$ cat src/rtl/fifo_rd_stream.sv
// fifo_rd_stream: FIFO read port to valid/ready stream adapter with a 2-entry skid buffer.
module fifo_rd_stream #(
    parameter int DATA_WIDTH = 18,
    parameter int CNT_WIDTH  = 16
) (
    input  logic                  CLK_i,
    input  logic                  RST_i,
    input  logic                  FLUSH_i,
    input  logic                  EMPTY_i,
    input  logic                  UNDERRUN_i,
    input  logic [DATA_WIDTH-1:0] RDATA_i,
    output logic                  REN_o,
    output logic                  M_VALID_o,
    input  logic                  M_READY_i,
    output logic [DATA_WIDTH-1:0] M_DATA_o,
    output logic [CNT_WIDTH-1:0]  WORD_CNT_o,
    output logic                  ERR_o
);
    logic [1:0] occ, occ_p, lvl;
    logic infl, pop, ovf, err;
    logic [DATA_WIDTH-1:0] b0, b1, b0_n, b1_n;
    logic [CNT_WIDTH-1:0] cnt;
    always_comb begin
        pop   = (occ != 2'd0) & M_READY_i & ~FLUSH_i;
        lvl   = occ + {1'b0, infl} - {1'b0, pop};
        REN_o = ~RST_i & ~FLUSH_i & ~EMPTY_i & ~lvl[1];
        occ_p = occ - {1'b0, pop};
        // the in-flight word lands in the first free slot after this cycle's pop
        ovf   = infl & (occ_p == 2'd2);
        b0_n  = (infl && occ_p == 2'd0) ? RDATA_i : (pop ? b1 : b0);
        b1_n  = (infl && occ_p == 2'd1) ? RDATA_i : b1;
    end
    always_ff @(posedge CLK_i) begin
        if (RST_i) begin
            occ  <= 2'd0;
            infl <= 1'b0;
            b0   <= '0;
            b1   <= '0;
            cnt  <= '0;
            err  <= 1'b0;
        end else begin
            occ  <= FLUSH_i ? 2'd0 : occ_p + {1'b0, infl & ~ovf};
            infl <= REN_o;
            b0   <= b0_n;
            b1   <= b1_n;
            cnt  <= cnt + CNT_WIDTH'(pop);
            err  <= err | UNDERRUN_i | (ovf & ~FLUSH_i);
        end
    end
    assign M_VALID_o  = occ != 2'd0;
    assign M_DATA_o   = b0;
    assign WORD_CNT_o = cnt;
    assign ERR_o      = err;
endmodule

$ cat config.mk
export PLATFORM = ihp-sg13g2
export DESIGN_NAME = fifo_rd_stream
export DESIGN_NICKNAME = d
export VERILOG_FILES = /design/src/rtl/fifo_rd_stream.sv
export SDC_FILE = /design/constraint.sdc
export NUM_CORES = 1
export LEC_CHECK = 0
export BUFFER_PORTS_ARGS = -buffer_cell sg13g2_buf_2
export CORE_MARGIN = 25
export CORE_UTILIZATION = 36
export CTS_CLUSTER_SIZE = 6
export DETAILED_ROUTE_END_ITERATION = 10
export SLEW_MARGIN = 10
export SYNTH_ARGS = -nofsm -noshare
export SYNTH_HDL_FRONTEND = slang
export SYNTH_SLANG_ARGS = --single-unit
$ cat constraint.sdc
create_clock -name CLK_i -period 3.3 [get_ports CLK_i]
set_clock_uncertainty 0.05 [all_clocks]
set_input_delay 0.495 -clock CLK_i [delete_from_list [all_inputs] [get_ports CLK_i]]
set_output_delay 0.495 -clock CLK_i [all_outputs]
set_load 0.005 [all_outputs]
==> flow_metrics.py, run 1 <==
metrics = {
    "status": {
        "status": "finished, final reports clean",
    },
    "synthesis": {
        "yosys.area.top_type": "dfrbpq_1",
        "synthDominantCellAreaShare_pct": 49.72,
        "synthFlopType": "dfrbpq_1",
        "ys_seq_elements": 56,
        "ys.warnings.count": 1,
        "ys_top_cells_by_area": "dfrbpq_1, nor2b_1, nor3_1",
        "seq_area_frac_synth_pct": 49.72,
        "syn_area_um2": 5518,
        "synthDistinctLibCells": 28,
        "synth_area_per_cell_um2": 17.03,
        "synth_cells": 324,
    },
    "finish": {
        "final_common_cell": "buf_2",
        "diodes": 0,
        "finalNetCount": 479,
        "mostFrequentLayoutCells": "buf_2, dfrbpq_1, tiehi",
        "area_delta_synth_final_pct": 18.41,
        "drive_gt1_share_pct": 15.67,
    },
    "timing": {
        "holdWs_ns": 0.2828,
        "relSlewSlack_pct": 87.81,
        "fin_crit_sh_pct": 54.81,
        "tightest_slew_ns": 0.3056,
        "slew_violations": 0,
        "setup_viol": 0,
        "max_freq_mhz": 552.9,
        "period_needed_ns": 1.809,
        "drv_fanout": 0,
        "final-hold-violation-count": 0,
        "tns_ns": 0,
        "rsz0062_at_grt": "no",
    },
    "critical_path": {
        "r2r_cells": 7,
        "path_cells": "buf_2 > nand2b_1 > a21oi_2 > a221oi_1 > nor4_1 > buf_2",
        "crit_top_cell": "buf_2",
        "cp_max_fo": 6,
        "cp_slowest_cell": "nand2b_1",
        "cp-end-kind": "output pin",
        "max_stage_delay_ns": 0.16,
        "timing.reg2reg.setup_slack_ns": 1.68,
        "r2r_end": "M_DATA_o[15]",
        "timing.rr.start": "occ[1]",
        "crit_arrival_ns": 1.26,
        "start_kind": "input pin",
        "critical_path_required_ns": 2.75,
        "criticalPathCategory": "in -> out",
    },
    "detailed_routing": {
        "viasPerCell": 5.735,
        "wl_per_cell_um": 24.77,
        "vias": 2598,
        "antenna_left": 0,
        "first_pass_iters": 4,
        "wl_um": 11220,
        "drt_iter0_drc": 130,
        "drc": 0,
    },
    "job": {
        "max-cap-violations": 0,
    },
    "worst_hold_path": {
        "hp-start": "ERR_o",
        "hold_end": "ERR_o",
        "hold_class": "reg -> reg",
        "hold_depth": 2,
    },
    "clock_tree": {
        "cts_hold_buffers": 0,
        "cts_resized": 0,
        "cts.sinks": 56,
        "clk_latency_ns": 0.23,
        "clockRootBuffer": "buf_4",
        "numCtsBuffers": 9,
        "clk_path_buf_depth": 2,
        "cts_post_setup_buffers_inserted": 0,
        "htree_num_levels": 3,
        "cts_tree": "done",
        "path_clk_slew_ns": 0.05,
    },
    "pwr": {
        "power.density_nw_per_um2": 191.8,
        "ir_drop_mv": 3.590,
        "leakage_nw": 543.1,
    },
    "placement": {
        "gp_congestion": 0.4971,
        "hpwl_um": 8961,
        "io_buffers": 60,
    },
    "grt": {
        "grt_usage_pct": 5.088,
        "first_global_vias": 2718,
        "grt_max_degree": 9,
        "grt_pass1_wl_um": 17730,
        "antenna_found_initial": 0,
        "overflow": 0,
    },
    "floorplan": {
        "die_height_um": 173.8,
        "die_x_um": 173.8,
        "n_tap_cell": 0,
        "initial_core_util_pct": 36.98,
        "num_io_pins": 61,
        "core_region_area_um2": 14920,
        "num_rows": 32,
        "die-area_um2": 30210,
    },
}
-- layout make-up --
class | instances | area (µm²)
timing repair buffer | 95 | 798.3
inverter | 21 | 114.3
clock buffer | 9 | 130.6
tie | 56 | 406.4
multi-input combinational | 216 | 2341
sequential | 56 | 2743
fill | 943 | 8388
-- flip-flops by register name, summed over array words and instances, names as in the netlist --
signal and count:
ERR_o 1, M_DATA_o 18, WORD_CNT_o 16, b1 18, infl 1, occ 2
-- how the worst max path moves through the flow --
stage | endpoint | cells after the start | startpoint
after floorplan | REN_o | 4 | FLUSH_i
after global routing | REN_o | 6 | FLUSH_i
after CTS | REN_o | 6 | FLUSH_i
after global placement | WORD_CNT_o[15] | 7 | M_READY_i
final | REN_o | 6 | FLUSH_i
after detailed placement | WORD_CNT_o[15] | 7 | M_READY_i
-- synth_stat cells, types with 2 or more instances --
| cell | number |
|---|---|
| a21o_1 | 2 |
| a21oi_1 | 30 |
| a221oi_1 | 19 |
| and2_1 | 6 |
| and4_1 | 5 |
| buf_1 | 19 |
| buf_2 | 4 |
| buf_4 | 3 |
| buf_8 | 4 |
| dfrbpq_1 | 56 |
| inv_1 | 21 |
| mux2_1 | 18 |
| nand2_1 | 3 |
| nand3_1 | 6 |
| nand3b_1 | 4 |
| nand4_1 | 7 |
| nor2_1 | 7 |
| nor2b_1 | 41 |
| nor3_1 | 38 |
| nor4_1 | 3 |
| o21ai_1 | 11 |
| or3_1 | 7 |
| xnor2_1 | 3 |
| xor2_1 | 3 |
-- worst max-delay path, delay by kind of cell --
kind                   cells  cell delay, ns
AND/OR/NAND/NOR            2            0.30
AO/OA/AOI/OAI              2            0.26
buffers and inverters      2            0.20
-- kinds of logic after synthesis --
logic type | after synthesis | synth area share (%)
simple gates | 129 | 22.46
compound gates | 63 | 12.46
flops | 56 | 49.72
buf+inv | 51 | 7.728
mux | 18 | 5.919
xor+xnor | 6 | 1.578
other cells | 1 | 0.1315
-- metal layers --
metal / vias up / track usage, % / wire length (µm)
Metal4: 0 / 0 / 251
Metal2: 1157 / 12.35 / 5909
Metal1: 1389 / - / -
Metal5: - / 0 / 0
Metal3: 52 / 8.414 / 5062
-- per-stage QoR --
| stage | util [%] | cell area, µm² | std cells | worst slack [ns] | power [W] |
|---|---|---|---|---|---|
| global placement | 42.91 | 6403 | 444 | 1.447 | 0.001026 |
| finish | 43.79 | 6534 | 453 | 1.491 | 0.001253 |
| global route | 43.79 | 6534 | 453 | 1.409 | 0.001300 |
| floorplan | - | 5917 | 379 | 1.732 | 0.0009929 |
| CTS | 43.79 | 6534 | 453 | 1.485 | 0.001264 |
| detailed placement | 42.91 | 6403 | 444 | 1.410 | 0.001027 |
-- report_power, final --
part	total, W	internal [W]	switching [W]
registers	0.000934	0.000930	0.00000430
clock network	0.000240	0.000101	0.000139
logic	0.0000792	0.0000331	0.0000460
Power figures use the tool's default switching activity.
==> run 2, diff against run 1 <==
--- a/config.mk
+++ b/config.mk
@@ -5,6 +5,7 @@
 export SDC_FILE = /design/constraint.sdc
 export NUM_CORES = 1
 export LEC_CHECK = 0
+export ABC_AREA = 1
 export BUFFER_PORTS_ARGS = -buffer_cell sg13g2_buf_2
 export CORE_MARGIN = 25
 export CORE_UTILIZATION = 36
==> constraint.sdc (replaced) <==
create_clock -name CLK_i -period 1.7 [get_ports CLK_i]
set_clock_uncertainty 0.05 [all_clocks]
set_input_delay 0.255 -clock CLK_i [delete_from_list [all_inputs] [get_ports CLK_i]]
set_output_delay 0.255 -clock CLK_i [all_outputs]
set_load 0.005 [all_outputs]
==> run 2 against run 1 <==
Worst hold slack worse by 0.18 ns; highest routed layer unchanged; sequential power rose by 94%; area after synthesis fell by 15%; total power rose by 90%; global-route usage fell by 0.35 points; die area fell by 11%; clock power increased by 94%; wire length down 18%; sequential share of layout area increased by 4.1 points; count of clock-buffer cells in the layout unchanged; largest cell class unchanged; setup slack worse by 1.4 ns; critical path depth grew 6.
==> flow_metrics.py, run 2 <==
metrics = {
    "status": {
        "status": "finished, final reports clean",
    },
    "synthesis": {
        "netlist_top_cells_count": "a21oi_1, dfrbpq_1, inv_1",
        "synth.most_common_cell": "a21oi_1",
        "synth_area_per_cell_um2": 16.09,
        "ys.warnings.count": 1,
        "synthFlopType": "dfrbpq_1",
        "synth_cells": 291,
        "yosys.area.top_type": "dfrbpq_1",
        "syn_area_um2": 4681,
        "synthDistinctLibCells": 18,
        "seq_area_frac_synth_pct": 58.60,
        "ys_top_cells_by_area": "dfrbpq_1, a21oi_1, nor3_1",
        "synthDominantCellAreaShare_pct": 58.60,
        "ys_seq_elements": 56,
    },
    "worst_hold_path": {
        "hold_class": "in -> reg",
    },
    "finish": {
        "drive_gt1_share_pct": 18.68,
        "mostFrequentLayoutCells": "buf_2, a21oi_1, tiehi",
        "seq_area_um2": 2747,
        "multi_input_area_um2": 1598,
        "final_common_cell": "buf_2",
        "fillCellCount": 770,
        "area_delta_synth_final_pct": 27.25,
        "diodes": 0,
        "finalNetCount": 465,
    },
    "detailed_routing": {
        "viasPerCell": 5.159,
        "antenna_left": 0,
        "vias": 2265,
        "wl_um": 9236,
        "wl_per_cell_um": 21.04,
        "drc": 0,
        "first_pass_iters": 4,
        "drt_iter0_drc": 153,
    },
    "clock_tree": {
        "htree_num_levels": 3,
        "clockRootBuffer": "buf_4",
        "numCtsBuffers": 9,
        "cts.sinks": 56,
        "clk_path_buf_depth": 2,
        "path_clk_slew_ns": 0.05,
        "clk_latency_ns": 0.23,
        "cts_tree": "done",
    },
    "floorplan": {
        "initial_core_util_pct": 37.70,
        "die_x_um": 164.0,
        "num_rows": 29,
        "n_tap_cell": 0,
        "num_io_pins": 61,
        "die_height_um": 164.0,
        "core_region_area_um2": 12420,
        "die-area_um2": 26910,
    },
    "critical_path": {
        "critical_path_required_ns": 1.78,
        "criticalPathCategory": "reg -> reg",
        "cp-end-kind": "flip-flop",
        "crit_top_cell": "nor3_2",
        "cp_max_fo": 4,
        "max_stage_delay_ns": 0.21,
        "cp_slowest_cell": "dfrbpq_2",
        "crit_arrival_ns": 1.66,
        "path_cells": "nor2_2 > nor2_2 > nand4_1 > nor3_2 > nand4_1 > nor3_2 > nand3_1 > nor3_2 > buf_1 > nand3_1 > nand2_1 > nor2b_1",
        "start_kind": "flip-flop",
    },
    "placement": {
        "hpwl_um": 7517,
        "gp_congestion": 0.5089,
        "io_buffers": 60,
    },
    "timing": {
        "holdWs_ns": 0.09834,
        "setup_viol": 0,
        "fin_crit_sh_pct": 93.02,
        "drv_fanout": 0,
        "tightest_slew_ns": 0.1931,
        "final-hold-violation-count": 0,
        "rsz0062_at_grt": "yes",
        "max_freq_mhz": 632.4,
        "relSlewSlack_pct": 92.30,
        "tns_ns": 0,
        "slew_violations": 0,
        "period_needed_ns": 1.581,
    },
    "grt": {
        "grt_usage_pct": 4.733,
        "overflow": 0,
        "grt_pass1_wl_um": 14180,
        "grt_max_degree": 9,
        "antenna_found_initial": 0,
        "first_global_vias": 2324,
    },
    "pwr": {
        "leakage_nw": 419.5,
        "power.density_nw_per_um2": 399.3,
        "ir_drop_mv": 4.804,
    },
    "job": {
        "max-cap-violations": 0,
    },
}
-- run 2: cell types whose count changed in the layout (fill, tap and decap cells not counted), moves of 10 or more --
cell      before  now
a21oi_1       30   58
a221oi_1      19    0
inv_1         21   39
mux2_1        18    0
nand3_1        6   20
nor2_1         7   18
nor2b_1       41    2
o21ai_1       11   21
-- run 2: path summary, 6_finish.rpt --
kind,slack [ns],cells past startpoint,from,end
max,0.12,12,occ[0],WORD_CNT_o[15]
min,0.1,2,EMPTY_i,infl
max reg2reg,0.12,12,occ[0],WORD_CNT_o[15]
min reg2reg,0.25,2,b1[2],b1[2]
-- run 2: final cells by class --
class                           instances  area share, %
Tie cell                               56          6.823
Clock buffer                            9          2.193
Sequential cell                        56          46.12
Inverter                               40          3.747
Multi-Input combinational cell        176          26.84
Timing Repair Buffer                  102          14.29
-- run 2: worst max-delay path: cells and delay by family, from the launching register on --
family	cells	cell delay, ns
buf+inv	1	0.11
flops	1	0.21
simple gates	11	1.11
-- run 2: cells by family (layout without fill, tap and decap cells) --
group	count (synthesis)	after routing	share of synthesized area [%]
buffers and inverters	58	151	7.558
AO/OA/AOI/OAI	79	79	15.31
flip-flops	56	56	58.60
other	1	56	0.1550
AND/OR/NAND/NOR	97	97	18.37
-- run 2: per-layer routing --
layer	GRT usage (%)	share of wire [%]	wire [µm]	up-vias
Metal5	0	0	0	-
Metal4	0	0.91	84	0
Metal3	7.958	46	4275	23
Metal2	11.33	53	4876	982
Metal1	-	-	-	1260
-- run 2: what timing repair did --
| item | CTS | global route |
|---|---|---|
| hold buffers | 0 | 0 |
| gates resized for setup | 0 | 6 |
| setup buffers | 0 | 6 |
| setup endpoints to repair | 0 | 16 |
-- run 2: per-stage QoR --
step	cells	power (W)	cell area (µm²)	util, %	worst slack (ns)
global placement	424	0.001936	5757	46.36	0.08975
global route	439	0.002461	5957	47.97	-0.01717
finish	439	0.002378	5957	47.97	0.1187
floorplan	346	0.001884	5080	-	0.04032
detailed placement	424	0.001937	5757	46.36	0.002519
CTS	433	0.002396	5888	47.41	0.04720
-- run 2: power by group --
part	total [W]	switching (W)	internal, W
sequential	0.00181	0.00000596	0.00180
clock	0.000465	0.000269	0.000196
combinational	0.000108	0.0000672	0.0000407
total	0.00238	0.000343	0.00204
